### config.mk
export PLATFORM = ihp-sg13g2
export DESIGN_NAME = axis_udp_filter
export DESIGN_NICKNAME = d
export VERILOG_FILES = /design/src/rtl/axis_udp_filter.sv
export SDC_FILE = /design/constraint.sdc
export NUM_CORES = 1
export LEC_CHECK = 0
export ABC_AREA = 1
export BUFFER_PORTS_ARGS = -buffer_cell sg13g2_buf_2
export CORE_UTILIZATION = 60
export DETAILED_ROUTE_END_ITERATION = 10
export PLACE_DENSITY = 0.88
export SYNTH_ARGS = -nofsm -noshare
export SYNTH_HDL_FRONTEND = slang
export SYNTH_SLANG_ARGS = --single-unit
### constraint.sdc
create_clock -name clk_i -period 4.4 [get_ports clk_i]
set_input_delay 1.1 -clock clk_i [delete_from_list [all_inputs] [get_ports clk_i]]
set_output_delay 1.1 -clock clk_i [all_outputs]
set_load 0.01 [all_outputs]
### src/rtl/axis_udp_filter.sv
// Ethernet/IPv4/UDP receive filter on a 32-bit AXI4-Stream.
// Forwards only the byte-packed UDP payload of matching frames.
module axis_udp_filter #(
  parameter int          STREAM_DATA_WIDTH  = 32,
  parameter logic [47:0] MAC_ADDRESS        = 48'h00350a000201,
  parameter logic [31:0] IP_ADDRESS         = 32'h0a12a8c0,
  parameter logic [15:0] UDP_PORT           = 16'h901f,
  parameter int          PAYLOAD_MAX_SIZE   = 1600,
  parameter int          COUNTER_DATA_WIDTH = 11
) (
  input  logic                          clk_i,
  input  logic                          s_rst_n_i,
  input  logic [STREAM_DATA_WIDTH-1:0]  s_axis_tdata_i,
  input  logic [3:0]                    s_axis_tkeep_i,
  input  logic                          s_axis_tvalid_i,
  input  logic                          s_axis_tlast_i,
  output logic                          s_axis_tready_o,
  output logic [STREAM_DATA_WIDTH-1:0]  m_axis_tdata_o,
  output logic [3:0]                    m_axis_tkeep_o,
  output logic                          m_axis_tvalid_o,
  output logic                          m_axis_tlast_o,
  input  logic                          m_axis_tready_i,
  output logic                          counter_enable_o,
  output logic                          counter_rst_o,
  input  logic [COUNTER_DATA_WIDTH-1:0] counter_value_i
);

  localparam logic [1:0] S_HDR   = 2'd0;
  localparam logic [1:0] S_PAY   = 2'd1;
  localparam logic [1:0] S_FLUSH = 2'd2;
  localparam logic [1:0] S_DRAIN = 2'd3;

  localparam logic [15:0] PMAX = 16'(PAYLOAD_MAX_SIZE);

  logic [1:0]  state_q, state_d;
  logic [3:0]  idx_q, idx_d;
  logic        match_q, match_d;
  logic [15:0] plen_q, plen_d;
  logic [15:0] hold_q, hold_d;
  logic        seen_q, seen_d;
  logic        alive_q;
  logic        mv_q, mv_d;
  logic [31:0] md_q, md_d;
  logic [3:0]  mk_q, mk_d;
  logic        ml_q, ml_d;

  logic [31:0] d;
  logic        s_hs;
  logic        out_free;
  logic        hit;
  logic        match_now;
  logic [15:0] ulen;
  logic [15:0] ulen_m8;
  logic [15:0] rem;
  logic [3:0]  rem_keep;
  logic        cen;
  logic        crst;
  logic        rdy;
  logic        unused_tkeep;

  assign unused_tkeep = ^s_axis_tkeep_i;

  assign d        = s_axis_tdata_i;
  assign out_free = !mv_q || m_axis_tready_i;
  assign s_hs     = s_axis_tvalid_i && rdy;
  assign ulen     = {d[23:16], d[31:24]};
  assign ulen_m8  = ulen - 16'd8;
  assign rem      = plen_q - 16'(counter_value_i);

  always_comb begin
    hit = 1'b1;
    unique case (idx_q)
      4'd0:    hit = (d == MAC_ADDRESS[31:0]);
      4'd1:    hit = (d[15:0] == MAC_ADDRESS[47:32]);
      4'd3:    hit = (d[23:0] == 24'h450008);
      4'd5:    hit = (d[31:24] == 8'h11);
      4'd7:    hit = (d[31:16] == IP_ADDRESS[15:0]);
      4'd8:    hit = (d[15:0] == IP_ADDRESS[31:16]);
      4'd9:    hit = (d[15:0] == UDP_PORT) && (ulen >= 16'd8);
      default: hit = 1'b1;
    endcase
  end

  assign match_now = ((idx_q == 4'd0) || match_q) && hit;

  always_comb begin
    rem_keep = 4'h0;
    unique case (1'b1)
      (rem == 16'd1): rem_keep = 4'h1;
      (rem == 16'd2): rem_keep = 4'h3;
      (rem == 16'd3): rem_keep = 4'h7;
      (rem == 16'd4): rem_keep = 4'hF;
      default:        rem_keep = 4'h0;
    endcase
  end

  always_comb begin
    rdy = 1'b0;
    unique case (state_q)
      S_HDR:   rdy = alive_q;
      S_PAY:   rdy = out_free;
      S_FLUSH: rdy = 1'b0;
      S_DRAIN: rdy = alive_q;
      default: rdy = 1'b0;
    endcase
  end

  always_comb begin
    state_d = state_q;
    idx_d   = idx_q;
    match_d = match_q;
    plen_d  = plen_q;
    hold_d  = hold_q;
    seen_d  = seen_q;
    mv_d    = mv_q && !m_axis_tready_i;
    md_d    = md_q;
    mk_d    = mk_q;
    ml_d    = ml_q;
    cen     = 1'b0;
    crst    = 1'b0;
    unique case (state_q)
      S_HDR: begin
        crst = 1'b1;
        if (s_hs) begin
          match_d = match_now;
          idx_d   = idx_q + 4'd1;
          if (idx_q == 4'd9) begin
            if (ulen < 16'd8)       plen_d = 16'd0;
            else if (ulen_m8 > PMAX) plen_d = PMAX;
            else                     plen_d = ulen_m8;
          end
          if (s_axis_tlast_i) begin
            idx_d = 4'd0;
          end else if (idx_q == 4'd10) begin
            idx_d  = 4'd0;
            hold_d = d[31:16];
            seen_d = 1'b0;
            if (!match_now)          state_d = S_DRAIN;
            else if (plen_q <= 16'd2) state_d = S_FLUSH;
            else                     state_d = S_PAY;
          end
        end
      end
      S_PAY: begin
        if (s_hs) begin
          mv_d   = 1'b1;
          md_d   = {d[15:0], hold_q};
          hold_d = d[31:16];
          if (rem <= 16'd4) begin
            mk_d    = rem_keep;
            ml_d    = 1'b1;
            state_d = s_axis_tlast_i ? S_HDR : S_DRAIN;
          end else if (s_axis_tlast_i) begin
            mk_d    = 4'hF;
            ml_d    = 1'b0;
            seen_d  = 1'b1;
            state_d = S_FLUSH;
          end else begin
            mk_d = 4'hF;
            ml_d = 1'b0;
            cen  = 1'b1;
          end
        end
      end
      S_FLUSH: begin
        if (out_free) begin
          mv_d    = 1'b1;
          md_d    = {16'h0000, hold_q};
          mk_d    = 4'h3;
          ml_d    = 1'b1;
          state_d = seen_q ? S_HDR : S_DRAIN;
        end
      end
      S_DRAIN: begin
        crst = 1'b1;
        if (s_hs && s_axis_tlast_i) begin
          state_d = S_HDR;
          idx_d   = 4'd0;
        end
      end
      default: state_d = S_HDR;
    endcase
  end

  always_ff @(posedge clk_i or negedge s_rst_n_i) begin
    if (!s_rst_n_i) begin
      state_q <= S_HDR;
      idx_q   <= 4'd0;
      match_q <= 1'b0;
      plen_q  <= 16'd0;
      hold_q  <= 16'd0;
      seen_q  <= 1'b0;
      alive_q <= 1'b0;
      mv_q    <= 1'b0;
      md_q    <= 32'd0;
      mk_q    <= 4'd0;
      ml_q    <= 1'b0;
    end else begin
      state_q <= state_d;
      idx_q   <= idx_d;
      match_q <= match_d;
      plen_q  <= plen_d;
      hold_q  <= hold_d;
      seen_q  <= seen_d;
      alive_q <= 1'b1;
      mv_q    <= mv_d;
      md_q    <= md_d;
      mk_q    <= mk_d;
      ml_q    <= ml_d;
    end
  end

  assign s_axis_tready_o  = rdy;
  assign m_axis_tvalid_o  = mv_q;
  assign m_axis_tdata_o   = md_q;
  assign m_axis_tkeep_o   = mk_q;
  assign m_axis_tlast_o   = ml_q;
  assign counter_enable_o = cen;
  assign counter_rst_o    = crst;

endmodule

==> results.yml, run 1 <==
run_status:
  status: "finished, violations left"
  violations: "max-fanout violations"
timing:
  slew_viol_final: 0
  setup_violations: 0
  fmax_mhz: 272
  max_slew_margin_pct: 79.8
  hold_ws_ps: 295
  drv_fanout: 1
  hold_viol: 0
  rsz0062_at_grt: "false"
  final.min_clock_period_ps: 3680
  fin_crit_sh_pct: 83.6
  finalSetupTns_ps: 0
  tightest_slew_ps: 506
  fin_worst_skew_ps: 3.29
synth:
  synth_seq_cells: 74
  ys.flop_type: "dfrbpq_1"
  synth.area.top_cells: "dfrbpq_1 49%, nand2_1 6.4%, inv_1 5.7%"
  syn_avg_cell_area_um2: 14.7
  ys_warn_count: 1
  synth_cell_type_count: 33
  yosysTopAreaCell: "dfrbpq_1"
  seq_area_frac_synth_pct: 48.7
  syn_nets: 559
  yosys-top-cells-count: "78 x inv_1, 74 x dfrbpq_1, 66 x nand2_1, 53 x nor2_1, 43 x o21ai_1"
  syn_area_mm2: 0.00744
  yosysTopAreaCellShare_pct: 48.7
  synthCells: 507
  yosysMostFrequentCell: "inv_1"
hold_path:
  hold_class: "reg2reg"
  hold_start: "m_axis_tdata_o[25]"
global_routing:
  use_metal4_pct: 0.972
  use_metal2_pct: 24.9
  grtUsagemetal3_pct: 14.5
  track_usage_pct: 9.77
  antenna_found_initial: 0
  grt_pass1_vias: 3862
  grt_max_degree: 17
  grt_pass1_wl_um: 23700
  gr-total-overflow: 0
  busiest_layer: "Metal2"
pwr:
  p_per_area_mw_per_mm2: 297
  p_sw_mw: 0.703
  p_int_mw: 1.89
  cellLeakagePower_nw: 267
  clockPowerShare_pct: 17.6
  switching_share_pct: 27.1
  seqPwrFrac_pct: 53.3
  p_comb_share_pct: 29.1
  p_total_mw: 2.59
  max-vdd-ir-drop_mv: 4.99
setup_path:
  end_kind: "output pin"
  worstSetupPathType: "in2out"
  crit_arrival_ps: 2580
  r2r_start: "state_q[1]"
  crit_start: "counter_value_i[0]"
  start_kind: "input port"
  cp.required_ps: 3300
  cp_max_fo: 5
  reg2reg_slack_ps: 2170
cts:
  cts_tree: "built"
  cts.sinks: 74
  cts_setup_buffers: 0
  path_clk_slew_ps: 30
  clkLatencyLatePin_ps: 340
  cts_resized: 0
  ctsHoldBuffers: 0
  cts-root-buf: "buf_4"
  cts_buffers: 17
  htreeDepth: 4
  clock_path_buffers: 2
die:
  start_util_pct: 61.2
  boundaryPins: 93
  rows: 29
  die_h_um: 146
  die_w_um: 146
  coreArea_mm2: 0.0122
  taps: 0
  dieArea_mm2: 0.0214
placed_design:
  dp_hpwl_um: 12400
  gp_congestion: 0.548
  dp_cells: 607
  io_buffers: 88
detailed_routing:
  drt-initial-drc-count: 239
  first_pass_iters: 4
  ant_nets: 0
  routed_wl_um: 15100
  drcViolationCount: 0
  num_vias: 3761
  avgRoutedWirePerCell_um: 24.0
  viasPerCell: 5.97
job:
  max-cap-violations: 0
final_layout:
  antenna_cells: 0
  layout.nets: 678
  nFillCells: 570
  final_layout_size_suffix_gt1_share_pct: 20.8
  area_delta_synth_final_pct: 17.4
  stdcell_count: 630
  ff_latch_area_mm2: 0.00363
  multi_input_comb_area_mm2: 0.00324
==> layout by cell type, fill, tap and decap left out, types with 9 or more instances in the layout <==
cell type,n
nor4_1,9
buf_1,25
nor3_1,15
xnor2_1,11
buf_8,16
nand4_1,13
nand2_1,66
dfrbpq_1,74
buf_2,88
inv_1,84
a21oi_1,22
nand3_1,33
nand2_2,13
o21ai_1,43
mux2_1,20
nor2_1,53
==> power groups by stage <==
stage / registers [mW] / logic [mW] / clock network (mW)
floorplan: 1.38 / 0.485 / 0
CTS: 1.38 / 0.757 / 0.463
global placement: 1.38 / 0.717 / 0
global route: 1.41 / 0.835 / 0.495
detailed placement: 1.39 / 0.750 / 0
finish: 1.38 / 0.755 / 0.456
==> routing by layer <==
layer   wire, µm  up-vias  share of wire [%]
Metal5        34        -               0.23
Metal4       918        6                6.1
Metal3      6250      117                 41
Metal2      7900     1689                 52
Metal1         -     1949                  -
==> cell type report <==
type                       instances  area share (%)
sequential                        74            41.5
clock buffer                      17            4.49
timing repair buffer             113            11.2
inverter                          81            5.20
clock inverter                     6           0.374
multi-input combinational        338            37.1
tie                                1          0.0831
==> final timing paths <==
kind                                            to  depth (start not counted)
worst max register to register  m_axis_tdata_o[20]                         14
max in group asynchronous       m_axis_tdata_o[10]                          5
worst max-delay path              counter_enable_o                         18
worst min register to register  m_axis_tdata_o[25]                          2
worst min-delay path            m_axis_tdata_o[25]                          2
min in group asynchronous                 idx_q[1]                          1
==> per-stage QoR <==
stage	util [%]	worst slack [ps]	instance area, µm²
floorplan	-	1080	7440
global placement	68.3	763	8310
detailed placement	68.3	705	8310
CTS	71.8	705	8730
global route	71.8	504	8730
finish	71.8	720	8730
==> logic make-up (layout without fill, tap and decap cells) <==
| family | after synthesis | after routing | share of synthesized area (%) |
|---|---|---|---|
| AO/OA/AOI/OAI | 72 | 72 | 9.07 |
| XOR/XNOR | 15 | 15 | 2.93 |
| buffers and inverters | 94 | 217 | 7.61 |
| flip-flops | 74 | 74 | 48.7 |
| multiplexers | 20 | 20 | 4.88 |
| other | 1 | 1 | 0.0976 |
| AND/OR/NAND/NOR | 231 | 231 | 26.7 |
==> worst max-delay path: stages <==
cell and delay (ps):
buf_2 80, inv_4 30, nor2_2 60, o21ai_1 110
nand2_2 50, nand2_2 60, nand2_2 40, nand3_1 100
nand3_1 70, nand2b_2 60, xor2_1 100, nor3_1 110
nand2_1 110, nor2b_1 80, nand3_1 230, nand2_2 80
nor2_1 40, buf_2 80
==> flip-flops by register name, indices dropped and copies added, names as in the netlist <==
register         count
alive_q              1
m_axis_tdata_o      32
state_q              2
match_q              1
m_axis_tkeep_o       4
plen_q              11
idx_q                4
m_axis_tvalid_o      1
m_axis_tlast_o       1
hold_q              16
seen_q               1
(Power assumes the default switching activity.)
==> run 2, diff against run 1 <==
--- a/config.mk
+++ b/config.mk
@@ -7,9 +7,9 @@
 export LEC_CHECK = 0
 export ABC_AREA = 1
 export BUFFER_PORTS_ARGS = -buffer_cell sg13g2_buf_2
-export CORE_UTILIZATION = 60
+export CORE_UTILIZATION = 55
 export DETAILED_ROUTE_END_ITERATION = 10
-export PLACE_DENSITY = 0.88
+export PLACE_DENSITY = 0.82
 export SYNTH_ARGS = -nofsm -noshare
 export SYNTH_HDL_FRONTEND = slang
 export SYNTH_SLANG_ARGS = --single-unit
==> constraint.sdc (replaced) <==
create_clock -name clk_i -period 3.7 [get_ports clk_i]
set_input_delay 0.925 -clock clk_i [delete_from_list [all_inputs] [get_ports clk_i]]
set_output_delay 0.925 -clock clk_i [all_outputs]
set_load 0.01 [all_outputs]
==> run 2 against run 1 <==
  * The run still ends with max-fanout violations unresolved
  * Final area barely moved
  * Critical path depth up 2
  * Global-route usage fell by 0.70 points
  * Clock-buffer cell count unchanged
  * Clock skew is 2.1 ps higher
  * Total power is 18% higher
  * Via count down 0.37%
  * Combinational power up 19%
  * Sequential power is 19% higher
  * Cell count increased by 0.16%
  * First-iteration DRC count increased by 37%
  * Sequential share of layout area about the same
  * Critical path type unchanged
  * Highest routed layer unchanged
==> results.yml, run 2 (synthesis gave the netlist of run 1 again) <==
timing:
  tightest_slew_ps: 454
  rsz0062_at_grt: "false"
  timing.final.ws_setup_ps: 355
  finalSetupTns_ps: 0
  hold_ws_ps: 289
  drv_fanout: 1
  slew_viol_final: 0
  fin_crit_sh_pct: 90.4
  fmax_mhz: 299
  max_slew_margin_pct: 81.9
  hold_viol: 0
  fin_worst_skew_ps: 5.36
  final.min_clock_period_ps: 3350
  setup_violations: 0
final_layout:
  fin_area_mm2: 0.00874
  antenna_cells: 0
  stdcell_count: 631
  final_layout_size_suffix_gt1_share_pct: 20.8
  layout.nets: 679
  final_cell_mix: "88 x buf_2, 84 x inv_1, 74 x dfrbpq_1"
  largest_reg_flops: 32
  area_delta_synth_final_pct: 17.5
  final_common_cell: "buf_2"
  final_util_pct: 66.6
placed_design:
  dp_slack_ps: 346
  io_buffers: 88
  gp_congestion: 0.551
  placed_cell_area_mm2: 0.00831
  dp_cells: 608
  dp_hpwl_um: 12200
setup_path:
  end_kind: "output pin"
  r2r_start: "state_q[0]"
  cp.required_ps: 2770
  cpMostUsedCell: "nand2_2"
  crit_arrival_ps: 2420
  r2r_cells: 11
  rr_endpoint: "m_axis_tdata_o[15]"
  reg2reg_slack_ps: 1540
  worstSetupPathType: "in2out"
  cp_top_family: "simple AND/OR/NAND/NOR gates"
  crit_start: "counter_value_i[0]"
  crit_path_cell_trace: "buf_2 -> inv_4 -> nor2_2 -> o21ai_1 -> nand2_2 -> nand2_2 -> nand2_2 -> nand3_1 -> nand3_1 -> nand2_2 -> nand3_1 -> nand2_2 -> nand2_2 -> nor2b_2 -> nor2_1 -> nor2_2 -> nand3_1 -> nand2_2 -> nor2_1 -> buf_2"
  slowest_delay_ps: 190
  critPathBufInv: 3
  cp_max_fo: 3
  start_kind: "input port"
  critPathSlowestCell: "nand3_1"
detailed_routing:
  first_pass_iters: 4
  drt-initial-drc-count: 328
  avgRoutedWirePerCell_um: 23.7
  drcViolationCount: 0
  metal3_length_um: 5620
  top_layer_used: "Metal5"
  metal4RoutedLength_um: 809
  num_vias: 3747
  routed_wl_um: 15000
  viasPerCell: 5.94
  ant_nets: 0
  routedLengthmetal2_um: 8520
pwr:
  p_total_mw: 3.07
  max-vdd-ir-drop_mv: 5.54
  cellLeakagePower_nw: 322
  p_per_area_mw_per_mm2: 352
global_routing:
  grt_pass1_vias: 3772
  gr-total-overflow: 0
  grt_max_degree: 17
  track_usage_pct: 9.07
  antenna_found_initial: 0
  grt_pass1_wl_um: 24100
cts:
  htreeDepth: 4
  cts.sinks: 74
  cts_resized: 0
  cts_buffers: 17
  clkLatencyLatePin_ps: 330
  clock_path_buffers: 2
  cts-root-buf: "buf_4"
  ctsHoldBuffers: 0
  cts_tree: "built"
  cts_setup_buffers: 0
  path_clk_slew_ps: 30
die:
  die_h_um: 151
  dieArea_mm2: 0.0229
  rows: 30
  coreArea_mm2: 0.0131
  taps: 0
  boundaryPins: 93
  start_util_pct: 56.7
  die_w_um: 151
hold_path:
  hold_start: "m_axis_tkeep_o[0]"
  hold_class: "reg2reg"
  hold-path-cell-count: 2
  min_to: "m_axis_tkeep_o[0]"
run_status:
  violations: "max-fanout violations"
  status: "finished, violations left"
job:
  max-cap-violations: 0
==> run 2: how the worst max path moves through the flow <==
stage / slack [ps] / depth (start not counted) / end
floorplan: 730 / 18 / counter_enable_o
global placement: 420 / 18 / counter_enable_o
detailed placement: 350 / 20 / counter_enable_o
CTS: 340 / 20 / counter_enable_o
global route: 180 / 18 / counter_enable_o
finish: 350 / 20 / counter_enable_o
==> run 2: cell type report <==
class | count | area, µm²
timing repair buffer | 114 | 987
tie | 1 | 7.26
sequential | 74 | 3630
inverter | 81 | 454
multi-input combinational | 338 | 3240
clock buffer | 17 | 392
clock inverter | 6 | 32.7
fill | 683 | 4380
==> run 2: tightest hold or removal path, stage by stage (launching register included) <==
cell and delay, ps:
dfrbpq_1 180, inv_1 30, a21oi_1 50
==> run 2: layer usage <==
metal	track usage (%)	up-vias
Metal4	0.414	2
Metal5	0	-
Metal2	25.5	1676
Metal3	12.1	117
Metal1	-	1952
==> run 2: power breakdown <==
| part | switching [mW] | internal, mW |
|---|---|---|
| Sequential | 0.126 | 1.51 |
| Combinational | 0.489 | 0.407 |
| Clock | 0.210 | 0.330 |
| Total | 0.825 | 2.25 |
==> run 3, diff against run 2 <==
--- a/config.mk
+++ b/config.mk
@@ -7,9 +7,10 @@
 export LEC_CHECK = 0
 export ABC_AREA = 1
 export BUFFER_PORTS_ARGS = -buffer_cell sg13g2_buf_2
+export CORE_MARGIN = 20
 export CORE_UTILIZATION = 55
 export DETAILED_ROUTE_END_ITERATION = 10
-export PLACE_DENSITY = 0.82
+export PLACE_DENSITY_LB_ADDON = 0.1
 export SYNTH_ARGS = -nofsm -noshare
 export SYNTH_HDL_FRONTEND = slang
 export SYNTH_SLANG_ARGS = --single-unit
==> run 3 against run 2 <==
  * The run still ends with max-fanout violations unresolved
  * Sequential power about the same
  * Clock power rose by 0.7%
  * Cell count fell by 0.16%
  * Via count shrank 0.72%
  * Critical path type unchanged
==> results.yml, run 3 (synthesis gave the netlist of run 1 again) <==
run_status:
  status: "finished, violations left"
  violations: "max-fanout violations"
global_routing:
  grt_max_degree: 17
  grt_pass1_wl_um: 23300
  gr-total-overflow: 0
  antenna_found_initial: 0
  grt_pass1_vias: 3688
  track_usage_pct: 8.47
placed_design:
  dp_hpwl_um: 12300
  gp_congestion: 0.499
  placed_cell_area_mm2: 0.00831
  io_buffers: 88
final_layout:
  area_delta_synth_final_pct: 17.4
  final_cell_mix: "88 x buf_2, 84 x inv_1, 74 x dfrbpq_1"
  final_common_cell: "buf_2"
  layout.nets: 678
  ff_latch_area_mm2: 0.00363
  final_layout_size_suffix_gt1_share_pct: 20.8
  multi_input_comb_area_mm2: 0.00324
  largest_reg_flops: 32
  fin_area_mm2: 0.00873
  nFillCells: 684
  antenna_cells: 0
timing:
  rsz0062_at_grt: "false"
  fin_worst_skew_ps: 5.75
  drv_fanout: 1
  hold_viol: 0
  tightest_slew_ps: 559
  final.min_clock_period_ps: 3500
  fin_crit_sh_pct: 94.6
  fmax_mhz: 286
  max_slew_margin_pct: 77.7
  slew_viol_final: 0
  finalSetupTns_ps: 0
  setup_violations: 0
cts:
  cts.sinks: 74
  clkLatencyLatePin_ps: 330
  cts-root-buf: "buf_4"
  path_clk_slew_ps: 30
  cts_setup_buffers: 0
  cts_tree: "built"
  cts_resized: 0
  clock_path_buffers: 2
  cts_buffers: 17
  htreeDepth: 4
  ctsHoldBuffers: 0
setup_path:
  worstSetupPathType: "in2out"
  cp.required_ps: 2770
  crit_start: "counter_value_i[0]"
  crit_arrival_ps: 2580
  end_kind: "output pin"
  r2r_start: "state_q[0]"
  start_kind: "input port"
  cp_max_fo: 5
die:
  die_w_um: 156
  coreArea_mm2: 0.0131
  taps: 0
  die_h_um: 156
  start_util_pct: 56.7
  boundaryPins: 93
  dieArea_mm2: 0.0244
  rows: 30
detailed_routing:
  first_pass_iters: 5
  drt-initial-drc-count: 159
  num_vias: 3720
  drcViolationCount: 0
  routed_wl_um: 15100
  viasPerCell: 5.90
  avgRoutedWirePerCell_um: 23.9
  ant_nets: 0
hold_path:
  hold_start: "m_axis_tdata_o[24]"
  hold_class: "reg2reg"
pwr:
  p_per_area_mw_per_mm2: 350
  cellLeakagePower_nw: 321
  max-vdd-ir-drop_mv: 4.79
job:
  max-cap-violations: 0
[run 3: path summary, 6_finish.rpt]
path | endpoint | slack, ps | cells after the start
max | counter_enable_o | 200 | 18
min | m_axis_tdata_o[24] | 290 | 2
max reg2reg | m_axis_tdata_o[15] | 1550 | 11
min reg2reg | m_axis_tdata_o[24] | 290 | 2
max in group asynchronous | plen_q[4] | 2150 | 4
min in group asynchronous | m_axis_tdata_o[18] | 810 | 1
[run 3: metrics by stage]
| stage | total power [mW] | utilization [%] | setup slack [ps] | hold WS [ps] | std cells |
|---|---|---|---|---|---|
| after floorplan | 2.22 | - | 728 | 267 | 507 |
| after global routing | 3.23 | 66.6 | 61.2 | 311 | 630 |
| after CTS | 3.08 | 66.6 | 242 | 294 | 630 |
| final | 3.06 | 66.6 | 200 | 294 | 630 |
| after global placement | 2.50 | 63.3 | 312 | 277 | 607 |
| after detailed placement | 2.53 | 63.3 | 230 | 284 | 607 |
[run 3: layout make-up]
type,count,area share [%]
Sequential cell,74,41.5
Multi-Input combinational cell,338,37.1
Timing Repair Buffer,113,11.2
Inverter,81,5.20
Clock buffer,17,4.49
Clock inverter,6,0.374
Tie cell,1,0.0831
[run 3: report_power, final]
| part | switching, mW | internal [mW] | total (mW) |
|---|---|---|---|
| logic | 0.466 | 0.405 | 0.871 |
| clock network | 0.214 | 0.330 | 0.544 |
| registers | 0.128 | 1.51 | 1.64 |
[run 3: worst max-delay path: stages]
cell	delay, ps
buf_2	80
inv_4	30
nor2_2	30
o21ai_1	210
nand2_2	90
nand2_2	50
nand2_2	50
nand2_1	60
o21ai_1	90
o21ai_1	60
nand2b_1	80
nor3_1	120
nand2_1	130
nor2b_1	90
nand3_1	270
nand2_2	90
nor2_1	40
buf_2	80
[run 3: layer usage]
metal	share of wire [%]	routed length (µm)	track usage, %
Metal2	54	8190	22.3
Metal3	41	6230	12.7
Metal4	4.4	656	0.0762
Metal5	0.013	2	0
